$ cat config.mk
export PLATFORM = ihp-sg13g2
export DESIGN_NAME = solver_sequencer
export DESIGN_NICKNAME = d
export VERILOG_FILES = /design/src/rtl/solver_sequencer.sv
export SDC_FILE = /design/constraint.sdc
export NUM_CORES = 1
export LEC_CHECK = 0
export BUFFER_PORTS_ARGS = -buffer_cell sg13g2_buf_2
export CAP_MARGIN = 20
export CELL_PAD_IN_SITES_DETAIL_PLACEMENT = 1
export CELL_PAD_IN_SITES_GLOBAL_PLACEMENT = 2
export CORE_ASPECT_RATIO = 1.5
export CORE_MARGIN = 22
export CORE_UTILIZATION = 41
export CTS_CLUSTER_DIAMETER = 200
export DETAILED_ROUTE_END_ITERATION = 12
export GPL_ROUTABILITY_DRIVEN = 0
export PLACE_DENSITY_LB_ADDON = 0.1
export SYNTH_ARGS = -nofsm -noshare
export SYNTH_HDL_FRONTEND = slang
export SYNTH_SLANG_ARGS = --single-unit
$ cat constraint.sdc
create_clock -name clock -period 2.7 [get_ports clock]
set_clock_uncertainty 0.05 [all_clocks]
set_input_delay 0.405 -clock clock [delete_from_list [all_inputs] [get_ports clock]]
set_output_delay 0.405 -clock clock [all_outputs]
set_load 0.02 [all_outputs]
$ cat src/rtl/solver_sequencer.sv
// solver_sequencer: limb-serial control FSM driving one fractal solver datapath (z=f(z)+c).
module solver_sequencer #(
    parameter int LIMB_INDEX_BITS = 6,
    parameter int ITER_BITS = 16,
    parameter int FLUSH_WAIT = 4
) (
    input  logic clock,
    input  logic reset,
    input  logic cfg_limbs_en,
    input  logic [LIMB_INDEX_BITS-1:0] cfg_limbs,
    input  logic cfg_lim_en,
    input  logic [ITER_BITS-1:0] cfg_lim,
    input  logic cfg_mode_en,
    input  logic [1:0] cfg_mode,
    input  logic c_wr_re,
    input  logic c_wr_im,
    input  logic [LIMB_INDEX_BITS-1:0] c_wr_ind,
    input  logic start,
    input  logic abort,
    input  logic zre_sign,
    input  logic zim_sign,
    input  logic diverged,
    output logic cre_wr_en,
    output logic cim_wr_en,
    output logic [LIMB_INDEX_BITS-1:0] c_limb_ind,
    output logic [LIMB_INDEX_BITS-1:0] zre_rd_ind,
    output logic [LIMB_INDEX_BITS-1:0] zim_rd_ind,
    output logic op_sel,
    output logic [2:0] re_part_sel,
    output logic [1:0] im_part_sel,
    output logic [1:0] re_acc_sel,
    output logic [1:0] im_acc_sel,
    output logic z_wr_en,
    output logic [LIMB_INDEX_BITS-1:0] z_wr_ind,
    output logic busy,
    output logic result_valid,
    input  logic result_ready,
    output logic [ITER_BITS-1:0] result_count
);
    localparam int LIB = LIMB_INDEX_BITS;
    localparam int CW = $clog2(FLUSH_WAIT + 2);
    localparam logic [CW-1:0] FW_C = CW'(FLUSH_WAIT);
    typedef enum logic [2:0] {IDLE, ITER, ITER_FLUSH, CHECK, SIGN, SIGN_FLUSH, DONE} state_t;
    typedef struct packed {
        logic [LIB-1:0] zre;
        logic [LIB-1:0] zim;
        logic op;
        logic [2:0] re_part;
        logic [1:0] im_part;
        logic [1:0] re_acc;
        logic [1:0] im_acc;
        logic zwe;
        logic [LIB-1:0] zwi;
    } dp_t;
    localparam dp_t DP_IDLE = '{zre: '0, zim: '0, op: 1'b0, re_part: 3'd0, im_part: 2'd0,
                                re_acc: 2'd3, im_acc: 2'd3, zwe: 1'b0, zwi: '0};
    state_t state, state_n;
    logic [LIB-1:0] num_limbs, l, l_n, p, p_n;
    logic [ITER_BITS-1:0] iter_limit, iter, iter_n, count_n;
    logic [1:0] mode, iter_acc;
    logic flip, flip_n, sre, sre_n, sim, sim_n, eq, last, neg_im;
    logic [CW-1:0] cnt, cnt_n;
    dp_t dp, dp_n;
    assign cre_wr_en = c_wr_re && state == IDLE;
    assign cim_wr_en = c_wr_im && state == IDLE;
    assign c_limb_ind = c_wr_ind;
    assign {zre_rd_ind, zim_rd_ind, op_sel, re_part_sel, im_part_sel, re_acc_sel, im_acc_sel, z_wr_en, z_wr_ind} = dp;
    assign busy = state != IDLE;
    assign result_valid = state == DONE;
    assign eq = l == (p << 1);
    assign last = flip && p == (l >> 1);
    assign iter_acc = (!flip && p == '0) ? ((l == num_limbs) ? 2'd2 : 2'd1) : 2'd0;
    assign neg_im = (mode == 2'd1) ? 1'b0 : (mode == 2'd2) ? ~(sre ^ sim) : (sre ^ sim);
    always_comb begin
        state_n = state;
        l_n = l;
        p_n = p;
        flip_n = flip;
        cnt_n = cnt;
        iter_n = iter;
        sre_n = sre;
        sim_n = sim;
        count_n = result_count;
        dp_n = DP_IDLE;
        case (state)
            IDLE: if (start && num_limbs != '0) begin
                state_n = ITER;
                iter_n = '0;
                sre_n = 1'b0;
                sim_n = 1'b0;
                l_n = num_limbs;
                p_n = '0;
                flip_n = 1'b0;
            end
            ITER: begin
                dp_n.zre = flip ? p : l - p;
                dp_n.zim = flip ? l - p : p;
                dp_n.re_acc = iter_acc;
                dp_n.im_acc = (flip && eq) ? 2'd3 : iter_acc;
                dp_n.re_part = (iter == '0) ? 3'd0 : eq ? (flip ? 3'd4 : 3'd3) : (flip ? 3'd2 : 3'd1);
                dp_n.im_part = (iter == '0) ? 2'd0 : neg_im ? 2'd2 : 2'd1;
                dp_n.zwe = last && l != num_limbs;
                dp_n.zwi = (last && l != num_limbs) ? l : '0;
                flip_n = !flip;
                if (last) begin
                    p_n = '0;
                    l_n = l - 1'b1;
                    if (l == '0) begin
                        state_n = ITER_FLUSH;
                        cnt_n = '0;
                    end
                end else if (flip) p_n = p + 1'b1;
            end
            ITER_FLUSH, SIGN_FLUSH: begin
                cnt_n = cnt + 1'b1;
                if (cnt == FW_C) begin
                    state_n = (state == ITER_FLUSH) ? CHECK : ITER;
                    l_n = num_limbs;
                    p_n = '0;
                    flip_n = 1'b0;
                end
            end
            CHECK: if (diverged && iter != '0) begin
                state_n = DONE;
                count_n = iter;
            end else if (iter == iter_limit) begin
                state_n = DONE;
                count_n = '1;
            end else begin
                state_n = SIGN;
                iter_n = iter + 1'b1;
                sre_n = zre_sign;
                sim_n = zim_sign;
                l_n = num_limbs - 1'b1;
            end
            SIGN: begin
                // Conditional negation of each component so the next pass squares |z|
                dp_n.op = 1'b1;
                dp_n.zre = l;
                dp_n.zim = l;
                dp_n.zwe = 1'b1;
                dp_n.zwi = l;
                dp_n.re_acc = !sre ? 2'd0 : (l == num_limbs - 1'b1) ? 2'd1 : 2'd2;
                dp_n.im_acc = !sim ? 2'd0 : (l == num_limbs - 1'b1) ? 2'd1 : 2'd2;
                l_n = l - 1'b1;
                if (l == '0) begin
                    state_n = SIGN_FLUSH;
                    cnt_n = '0;
                end
            end
            DONE: if (result_ready) state_n = IDLE;
            default: state_n = IDLE;
        endcase
        if (abort) begin
            state_n = IDLE;
            dp_n = DP_IDLE;
        end
    end
    always_ff @(posedge clock) begin
        if (reset) begin
            state <= IDLE;
            l <= '0;
            p <= '0;
            flip <= 1'b0;
            cnt <= '0;
            iter <= '0;
            sre <= 1'b0;
            sim <= 1'b0;
            result_count <= '0;
            dp <= '0;
            num_limbs <= '0;
            iter_limit <= '0;
            mode <= 2'd0;
        end else begin
            state <= state_n;
            l <= l_n;
            p <= p_n;
            flip <= flip_n;
            cnt <= cnt_n;
            iter <= iter_n;
            sre <= sre_n;
            sim <= sim_n;
            result_count <= count_n;
            dp <= dp_n;
            if (state == IDLE && cfg_limbs_en) num_limbs <= cfg_limbs;
            if (state == IDLE && cfg_lim_en) iter_limit <= cfg_lim;
            if (state == IDLE && cfg_mode_en) mode <= cfg_mode;
        end
    end
endmodule
# Word-level counts from Yosys, hierarchy flattened
# Index checks and enable logic that the tools add are counted.
# word_totals
in_bits,43
wordCells,146
out_inout_bits,55
ff_bits,106
# classes
n_mux,58
add_sub_neg,6
eq_ne,24
reduce_logical,34
bitwise_logic,3
# ops
op,count
2-to-1 mux 16 bit,5
2-to-1 mux 6 bit,12
one-hot mux 16 bit (2 select lines),1
2-to-1 mux 3 bit,10
one-hot mux 6 bit (5 select lines),1
one-hot mux 12 bit (2 select lines),1
2-to-1 mux 2 bit,11
one-hot mux 11 bit (2 select lines),1
equality test 6 bit,3
one-hot mux 3 bit (6 select lines),1
one-hot mux 6 bit (3 select lines),1
adder 16 x 1 -> 16 bit (second input constant),1
equality test 16 bit,1
zero test 16 bit,1
nonzero test 16 bit,1
equality test 3 bit (second input constant),4
zero test 6 bit,2
!= test 2 bit (second input constant),6
AND reduction 6 bit,2
subtractor 6 x 1 -> 6 bit (second input constant),2
logical AND 1 bit,11
2-to-1 mux 11 bit,1
2-to-1 mux 1 bit,9
one-hot mux 3 bit (3 select lines),1
26 further kinds,36

# Longest topological paths before layout
# Gate-level depths: netlist of run 1.
# logic_depth
ltp_word,6
depth_mapped,10
depth_no_buf,6

# Worst setup path after synthesis of run 1
# OpenSTA, ideal clock, no wires.
# synth_path
path_type,reg2reg
start,reg iter[0]
end,reg iter[10]
required_time_ns,2.532
path_buffers,4
synth_period_minus_slack_ns,1.463
path_slack_ns,1.237
setup_time_ns,0.118
stages_incl_launch_ff,11
t_arrival_ns,1.295
cell_sequence,dfrbpq_1 -> buf_8 -> nor4_2 -> nand4_1 -> and3_1 -> buf_8 -> a221oi_1 -> buf_8 -> buf_16 -> nand3_1 -> mux2_1
# synth_between
elab_chain_len,4
elab_cells_between_ends,10
classes_between,1 x add/sub; 3 x eq/ne; 3 x mux; 3 x reduce/logical
# synth_lines
element,line,rtl
"start, declared",59,"logic [ITER_BITS-1:0] iter_limit, iter, iter_n, count_n;"
"start signal, assigned",180,iter <= iter_n;
adder 16 x 1 -> 16 bit or nonzero test 16 bit (tied branches),"131, 123",
2-to-1 mux 16 bit or logical AND 1 bit (tied branches),"126, 123",
2-to-1 mux 16 bit or != test 2 bit (tied branches),-,
one-hot mux 16 bit (2 select lines) or AND reduction 4 bit (tied branches),-,
# Parallel ways exist; a longest one is shown, timed or not. The select of a mux whose other input is x is not followed.
# A chain may end at the register's enable or synchronous reset.

# Final worst setup path of run 1
# layout_path
start,reg iter[11]
end,reg iter[15]
# The elaborated chain is that of the path after synthesis.

==> results.cfg, run 1 <==
[status]
violations = fanout limit
outcome = complete, but fails checks

[worst_hold_path]
hp-start = reset
whs_endpoint = p[1]
hold_path.class = in -> reg
hold_path_depth = 2

[drt]
wl_per_cell_um = 28.4
drc = 0
num_vias = 5596
dr_wl_metal4_um = 797
viasPerCell = 6.00
wl_mm = 26.5
drt_pass1_iterations = 5
detail-route-antenna-nets = 0
wl_metal2_mm = 16.7
drtIter0Drc = 335
dr_wl_metal3_mm = 8.99

[worst_setup_path]
cp_max_fo = 8
cp.required_ns = 2.83
worstRegToRegCells = 7
r2r-start = iter[11]
max_stage_delay_ns = 0.26
crit_path_cell_trace = nor4_1 > nand4_1 > and3_1 > a221oi_1 > buf_1 > nand4_1 > mux2_1
crit_slowest_cell = a221oi_1
cpMostUsedCell = nand4_1
start_kind = flop
worstReg2RegEnd = iter[15]
critPathCaptureType = flop
rrSetupSlack_ns = 0.81
worstPathArrival_ns = 2.03
path_class = reg -> reg

[clocking]
clock_latency_ns = 0.30
clk_pin_slew_ns = 0.03
numCtsBuffers = 17
cts_resized = 0
cts_max_level = 4
clock-sinks = 106
ctsHoldBuffers = 0
cts_root_buf = buf_8
cts_tree = built
cts_buffer_depth = 2
post-cts-setup-buffers = 0

[placed_design]
dpl.hpwl_mm = 21.6
portBuffers = 85

[timing]
fin_crit_sh_pct = 70.2
hold_viol = 0
relSlewSlack_pct = 77.5
timing.hold.ws_ns = 0.214
tns_ns = 0
period_needed_ns = 1.89
grt_setup_unrepaired = no
setup_viol = 0
slew_viol_final = 0
worstMarginPinSlew_ns = 0.563
drv_fanout = 1
fmax_ghz = 0.528

[floorplan]
num_io_pins = 98
die_area_sq_um = 44700
floorplan.die.width_um = 180
initial_core_util_pct = 41.9
well_tap_count = 0
core_area_sq_um = 27200
fp.dieH_um = 248
rows = 53

[synthesis]
yosys_warnings = 1
ys_seq_elements = 106
netlist_area_sq_um = 11400
ys_types = 37
ys_seq_area_share_pct = 45.6
syn_avg_cell_area_sq_um = 15.5
synth_flop_cell = dfrbpq_1
syn_inst = 735

[layout]
layout-drive-gt1-share_pct = 12.0
areaGrowthSynthToFinish_pct = 17.4
nets = 971
antenna_cells = 0
fin_util_pct = 49.2
reg_top3 = iter (16), iter_limit (16), result_count (16)
nFillCells = 1935

[grt]
grt_start_max_net_pins = 17
antenna_found_initial = 0
grt-ovfl-total = 0
grt_pass1_vias = 5521
grt_pass1_wl_mm = 40.4
grt_usage_pct = 8.05

[flow_run]
drv_cap = 0

[power]
power.leakage_nw = 835
vdd_drop_max_mv = 4.26
powerDensity_nw_per_um2 = 297
p_total_mw = 3.97
==> logic make-up (layout without fill, tap and decap cells) <==
group	after synthesis	count (layout)	synth area share (%)
AND/OR/NAND/NOR	307	307	23.7
AO/OA/AOI/OAI	137	137	12.7
buffers and inverters	114	206	8.45
other	1	106	0.0637
flip-flops	106	106	45.6
XOR/XNOR	51	51	6.50
multiplexers	19	19	3.02
==> Yosys cell counts (2+ instances only) <==
master | count | area share, %
buf_2 | 18 | 1.4
nand3b_1 | 6 | 0.67
and4_1 | 6 | 0.76
nor3_1 | 12 | 0.96
a22oi_1 | 12 | 1.1
nor2b_1 | 12 | 0.96
buf_4 | 7 | 0.89
mux2_1 | 19 | 3.0
xor2_1 | 11 | 1.4
nor2_1 | 82 | 5.2
nand2_1 | 72 | 4.6
or3_1 | 2 | 0.22
a221oi_1 | 22 | 2.8
nand2b_1 | 9 | 0.72
nor4_2 | 5 | 0.96
buf_8 | 6 | 1.2
o21ai_1 | 36 | 2.9
nor4_1 | 11 | 1.1
inv_1 | 46 | 2.2
or2_1 | 11 | 0.88
and2_1 | 18 | 1.4
nand3_1 | 38 | 3.0
dfrbpq_1 | 106 | 46
xnor2_1 | 40 | 5.1
nand4_1 | 16 | 1.5
buf_1 | 35 | 2.2
a21o_1 | 15 | 1.7
and3_1 | 3 | 0.33
a21oi_1 | 51 | 4.1
==> how the worst max path moves through the flow <==
stage,from,endpoint,slack (ns),depth (start not counted)
global placement,iter[11],iter[15],0.88,7
floorplan,iter[0],iter[10],1.24,10
CTS,iter[11],iter[8],0.79,7
detailed placement,iter[11],iter[8],0.82,7
finish,iter[11],iter[15],0.81,7
global route,iter[11],iter[8],0.65,7
==> metal layers <==
metal	track usage, %	vias to the layer above	part of all wire [%]
Metal2	24.6	2610	63
Metal1	-	2872	-
Metal5	0	-	0
Metal3	9.53	114	34
Metal4	0.0202	0	3.0
==> area by class of cell <==
cell class | count | area (sq um) | area share [%]
multi-input cells | 514 | 5230 | 39.1
flip-flops and latches | 106 | 5190 | 38.8
repair buffers | 136 | 1140 | 8.53
tie cells | 106 | 769 | 5.75
clock buffers | 17 | 749 | 5.60
inverters | 47 | 258 | 1.93
clock inverters | 6 | 32.7 | 0.244
==> placed cells by master, fill, tap and decap left out, types with 2 or more instances in the layout <==
cell      instances
dfrbpq_1        106
tiehi           106
buf_2            85
nor2_1           82
nand2_1          72
inv_1            52
a21oi_1          51
buf_1            51
xnor2_1          40
nand3_1          38
o21ai_1          36
a221oi_1         22
mux2_1           19
and2_1           18
nand4_1          16
buf_16           16
a21o_1           15
nor3_1           12
a22oi_1          12
nor2b_1          12
xor2_1           11
nor4_1           11
or2_1            11
nand2b_1          9
nand3b_1          6
and4_1            6
nor4_2            5
and3_1            3
or3_1             2
==> where the power goes <==
part	switching, mW	total, mW	internal, mW
registers	0.0310	2.21	2.17
clock network	0.472	1.37	0.894
logic	0.248	0.398	0.150
==> critical path: cells and delay by family, from the launching register on <==
kind / cells / cell delay (ns)
compound gates: 1 / 0.26
simple gates: 4 / 0.84
buf+inv: 1 / 0.24
flops: 1 / 0.21
mux: 1 / 0.18
==> metrics by stage <==
stage	cells	cell area [sq um]	setup WS [ns]
after floorplan	840	12200	1.24
after global placement	909	12600	0.883
after detailed placement	909	12600	0.817
after CTS	932	13400	0.787
after global routing	932	13400	0.655
final	932	13400	0.806
No activity file was read; power rests on OpenSTA's default activity.
==> run 2, diff against run 1 <==
--- a/config.mk
+++ b/config.mk
@@ -11,7 +11,7 @@
 export CELL_PAD_IN_SITES_GLOBAL_PLACEMENT = 2
 export CORE_ASPECT_RATIO = 1.5
 export CORE_MARGIN = 22
-export CORE_UTILIZATION = 41
+export CORE_UTILIZATION = 38
 export CTS_CLUSTER_DIAMETER = 200
 export DETAILED_ROUTE_END_ITERATION = 12
 export GPL_ROUTABILITY_DRIVEN = 0
==> constraint.sdc (replaced) <==
create_clock -name clock -period 1.89 [get_ports clock]
set_clock_uncertainty 0.05 [all_clocks]
set_input_delay 0.2835 -clock clock [delete_from_list [all_inputs] [get_ports clock]]
set_output_delay 0.2835 -clock clock [all_outputs]
set_load 0.02 [all_outputs]
==> results.cfg, run 2 (synthesis gave the netlist of run 1 again) <==
[status]
outcome = complete, but fails checks
violations = fanout limit

[grt]
antenna_found_initial = 0
grt-ovfl-total = 0
grt_pass1_wl_mm = 41.6
grt_usage_pct = 7.89
grt_pass1_vias = 5755
grt_start_max_net_pins = 17

[floorplan]
num_io_pins = 98
initial_core_util_pct = 38.8
well_tap_count = 0
floorplan.die.width_um = 185
core_area_sq_um = 29300
die_area_sq_um = 47500
fp.dieH_um = 256
rows = 55

[drt]
detail-route-antenna-nets = 0
num_vias = 5690
drt_pass1_iterations = 4
wl_metal2_mm = 16.8
drc = 0
viasPerCell = 6.00
dr_wl_metal3_mm = 9.46
wl_mm = 27.4
wl_per_cell_um = 28.9
drtIter0Drc = 322
dr_wl_metal4_mm = 1.13

[power]
vdd_drop_max_mv = 3.95
seq_power_share_pct = 55.3
power.leakage_nw = 960
p_total_mw = 5.70
powerDensity_nw_per_um2 = 422
netSwitchingFraction_pct = 19.2
internal_power_mw = 4.61
netSwitchingPower_mw = 1.09
clock_power_share_pct = 34.4
combPwrFrac_pct = 10.3

[layout]
layout-drive-gt1-share_pct = 12.4
reg_top3 = iter (16), iter_limit (16), result_count (16)
ff_latch_area_sq_um = 5190
layout_common_cells = dfrbpq_1, tiehi, buf_2
areaGrowthSynthToFinish_pct = 18.5
multi_input_area_sq_um = 5230
nets = 988
nFillCells = 2097
antenna_cells = 0

[clocking]
clock-sinks = 106
cts_buffer_depth = 2
cts_max_level = 4
clock_latency_ns = 0.30
cts_tree = built
ctsHoldBuffers = 0
numCtsBuffers = 17
cts_resized = 0
post-cts-setup-buffers = 0
cts_root_buf = buf_8
clk_pin_slew_ns = 0.03

[placed_design]
dpl.hpwl_mm = 22.5
pre_cts_ws_ns = 0.116
portBuffers = 85

[timing]
setup_viol = 0
setup_ws_ns = 0.150
drv_fanout = 1
fmax_ghz = 0.575
worstMarginPinSlew_ns = 0.464
slew_viol_final = 0
grt_setup_unrepaired = no
fin_crit_sh_pct = 92.1
hold_viol = 0
tns_ns = 0
period_needed_ns = 1.74
relSlewSlack_pct = 81.5

[worst_setup_path]
worstPathArrival_ns = 1.87
crit_slowest_cell = a221oi_1
crit_path_cell_trace = nor4_1 > nand4_1 > and3_1 > a221oi_1 > buf_2 > nand4_1 > mux2_1
path_class = reg -> reg
cp_max_fo = 8
start_kind = flop
max_stage_delay_ns = 0.25
critPathCaptureType = flop
crit_buf_inv = 1
critPathTopFamily = simple AND/OR/NAND/NOR gates
cp.required_ns = 2.02
cpMostUsedCell = nand4_1

[flow_run]
drv_cap = 0

[worst_hold_path]
hold_path.class = in -> reg
==> run 2: changes by cell type in the layout (fill, tap and decap cells not counted), sizes merged <==
cell  before  now
buf      153  170
==> run 2: final cells by class <==
cell class / count / area share (%)
Tie cell: 106 / 5.69
Timing Repair Buffer: 153 / 9.44
Inverter: 47 / 1.91
Multi-Input combinational cell: 514 / 38.7
Clock buffer: 17 / 5.55
Sequential cell: 106 / 38.4
Clock inverter: 6 / 0.242
==> run 2: metrics by stage <==
stage,instances,hold WS [ns],area (sq um),utilization [%]
final,949,0.111,13500,46.1
after global routing,949,0.0918,13500,46.1
after CTS,949,0.0917,13500,46.0
after detailed placement,926,0.247,12700,43.4
after global placement,926,0.246,12700,43.4
after floorplan,840,0.235,12200,-
==> run 2: worst paths after layout <==
check,to,from,cells past startpoint,slack (ns)
setup / recovery,iter[12],iter[11],7,0.15
hold / removal,iter_limit[8],cfg_lim[8],3,0.11
setup reg to reg,iter[12],iter[11],7,0.15
hold reg to reg,result_count[10],result_count[10],2,0.25
==> run 2: power by group through the flow <==
stage | Combinational, mW | Sequential [mW] | Clock, mW
final | 0.588 | 3.16 | 1.96
after global routing | 0.656 | 3.16 | 2.08
after CTS | 0.581 | 3.16 | 2.01
after detailed placement | 0.578 | 3.18 | 0
after global placement | 0.565 | 3.18 | 0
after floorplan | 0.443 | 3.15 | 0
==> run 2: routing by layer <==
layer | global-route usage (%) | part of all wire, %
Metal5 | 0 | 0
Metal3 | 9.40 | 34
Metal4 | 0.330 | 4.1
Metal2 | 23.4 | 61
==> run 2: worst register-to-register path: stages (launching register included) <==
cell and delay, ns:
dfrbpq_1 0.22, nor4_1 0.20, nand4_1 0.17, and3_1 0.19, a221oi_1 0.25, buf_2 0.22, nand4_1 0.16, mux2_1 0.17
==> run 3, diff against run 2 <==
==> constraint.sdc (replaced) <==
create_clock -name clock -period 1.7 [get_ports clock]
set_clock_uncertainty 0.05 [all_clocks]
set_input_delay 0.255 -clock clock [delete_from_list [all_inputs] [get_ports clock]]
set_output_delay 0.255 -clock clock [all_outputs]
set_load 0.02 [all_outputs]
==> results.cfg, run 3 (synthesis gave the netlist of run 1 again) <==
[drt]
viasPerCell = 5.91
drtIter0Drc = 355
num_vias = 5677
detail-route-antenna-nets = 0
wl_per_cell_um = 29.0
wl_mm = 27.9
drt_pass1_iterations = 5
drc = 0

[floorplan]
initial_core_util_pct = 38.8
fp.dieH_um = 256
floorplan.die.width_um = 185
num_io_pins = 98
rows = 55
well_tap_count = 0
core_area_sq_um = 29300
die_area_sq_um = 47500

[grt]
use_metal4_pct = 0.339
grt_pass1_vias = 5724
grt_pass1_wl_mm = 42.5
grtUsagemetal3_pct = 9.33
grt_use_metal2_pct = 24.3
top_usage_layer = Metal2
grt_start_max_net_pins = 17
antenna_found_initial = 0
grt_usage_pct = 8.06
grt-ovfl-total = 0

[worst_hold_path]
hold_path_depth = 3
hold_path.class = in -> reg
whs_endpoint = iter_limit[12]
hp-start = cfg_lim[12]

[layout]
antenna_cells = 0
layout-drive-gt1-share_pct = 13.9
layout_commonest_cell = tiehi
areaGrowthSynthToFinish_pct = 20.2
layout_common_cells = tiehi, dfrbpq_1, buf_2
reg_top3 = iter (16), iter_limit (16), result_count (16)
nets = 1000
nFillCells = 2098
instances_no_fill = 961
fin_util_pct = 46.7

[worst_setup_path]
max_stage_delay_ns = 0.35
startpoint = state[0]
cp_max_fo = 8
worstRegToRegCells = 8
start_kind = flop
worstPathArrival_ns = 1.72
path_class = reg -> reg
critPathCaptureType = flop
crit_slowest_cell = a22oi_1
rrSetupSlack_ns = 0.11
cpMostUsedCell = a22oi_1
r2r-start = state[0]
crit_path_cell_trace = buf_1 > nor2_1 > a22oi_1 > buf_2 > and2_1 > a22oi_1 > a21oi_1 > mux2_1
cp.required_ns = 1.83
worstReg2RegEnd = l[3]

[power]
vdd_drop_max_mv = 8.70
powerDensity_nw_per_um2 = 464
power.leakage_nw = 948

[status]
outcome = complete, but fails checks
violations = fanout limit

[timing]
drv_fanout = 1
period_needed_ns = 1.59
fmax_ghz = 0.630
slew_viol_final = 0
relSlewSlack_pct = 83.0
worstMarginPinSlew_ns = 0.426
grt_setup_unrepaired = yes
setup_ws_ns = 0.111
setup_viol = 0
fin_crit_sh_pct = 93.4
timing.hold.ws_ns = 0.0772
tns_ns = 0
hold_viol = 0

[clocking]
clock_latency_ns = 0.30
cts_max_level = 4
numCtsBuffers = 17
clk_pin_slew_ns = 0.03
cts_buffer_depth = 2
clock-sinks = 106
ctsHoldBuffers = 0
cts_tree = built
cts_root_buf = buf_8

[placed_design]
dp.cells = 933
dpl.hpwl_mm = 23.0
portBuffers = 85
pre_cts_ws_ns = 0.0253

[flow_run]
drv_cap = 0
==> run 3: worst max-delay path, delay by kind of cell (launching register included) <==
family | cells | cell delay (ns)
multiplexers | 1 | 0.11
AO/OA/AOI/OAI | 3 | 0.52
buffers and inverters | 2 | 0.34
AND/OR/NAND/NOR | 2 | 0.18
flip-flops | 1 | 0.26
==> run 3: report_power, final <==
part           internal (mW)  switching (mW)  total (mW)
sequential              3.45          0.0463        3.50
clock                   1.42           0.757        2.18
combinational          0.265           0.413       0.678
total                   5.14            1.22        6.36
==> run 3: area by class of cell <==
cell class | count | area [sq um] | share of cell area (%)
Tie cell | 106 | 769 | 5.62
Clock buffer | 17 | 749 | 5.47
Inverter | 47 | 258 | 1.88
Timing Repair Buffer | 165 | 1420 | 10.4
Multi-Input combinational cell | 514 | 5280 | 38.5
Sequential cell | 106 | 5190 | 37.9
Clock inverter | 6 | 32.7 | 0.238
==> run 3: worst max-delay path by stage <==
stage          cells after the start  slack (ns)       end
3_3_place_gp                       7        0.04  iter[13]
2_1_floorplan                     10        0.24  iter[10]
6_report                           8        0.11      l[3]
5_1_grt                            8       -0.01      l[3]
3_5_place_dp                       7        0.03  iter[12]
4_1_cts                            7       0.003  iter[12]
==> run 3: per-stage QoR <==
step	area (sq um)	power (mW)
after CTS	13600	6.40
after global placement	12800	4.17
after global routing	13700	6.58
after floorplan	12200	4.00
final	13700	6.36
after detailed placement	12800	4.19
==> run 3: layer usage <==
metal | share of wire (%) | vias up | routed length [um]
Metal5 | 0 | - | 0
Metal4 | 4.1 | 0 | 1140
Metal3 | 34 | 142 | 9510
Metal2 | 62 | 2621 | 17200
Metal1 | - | 2914 | -
==> run 3: what timing repair did <==
item / in CTS / in global routing
resized for setup: 0 / 14
setup endpoints to repair: 0 / 34
setup buffers: 0 / 5
endpoints found under the hold margin: 0 / 0
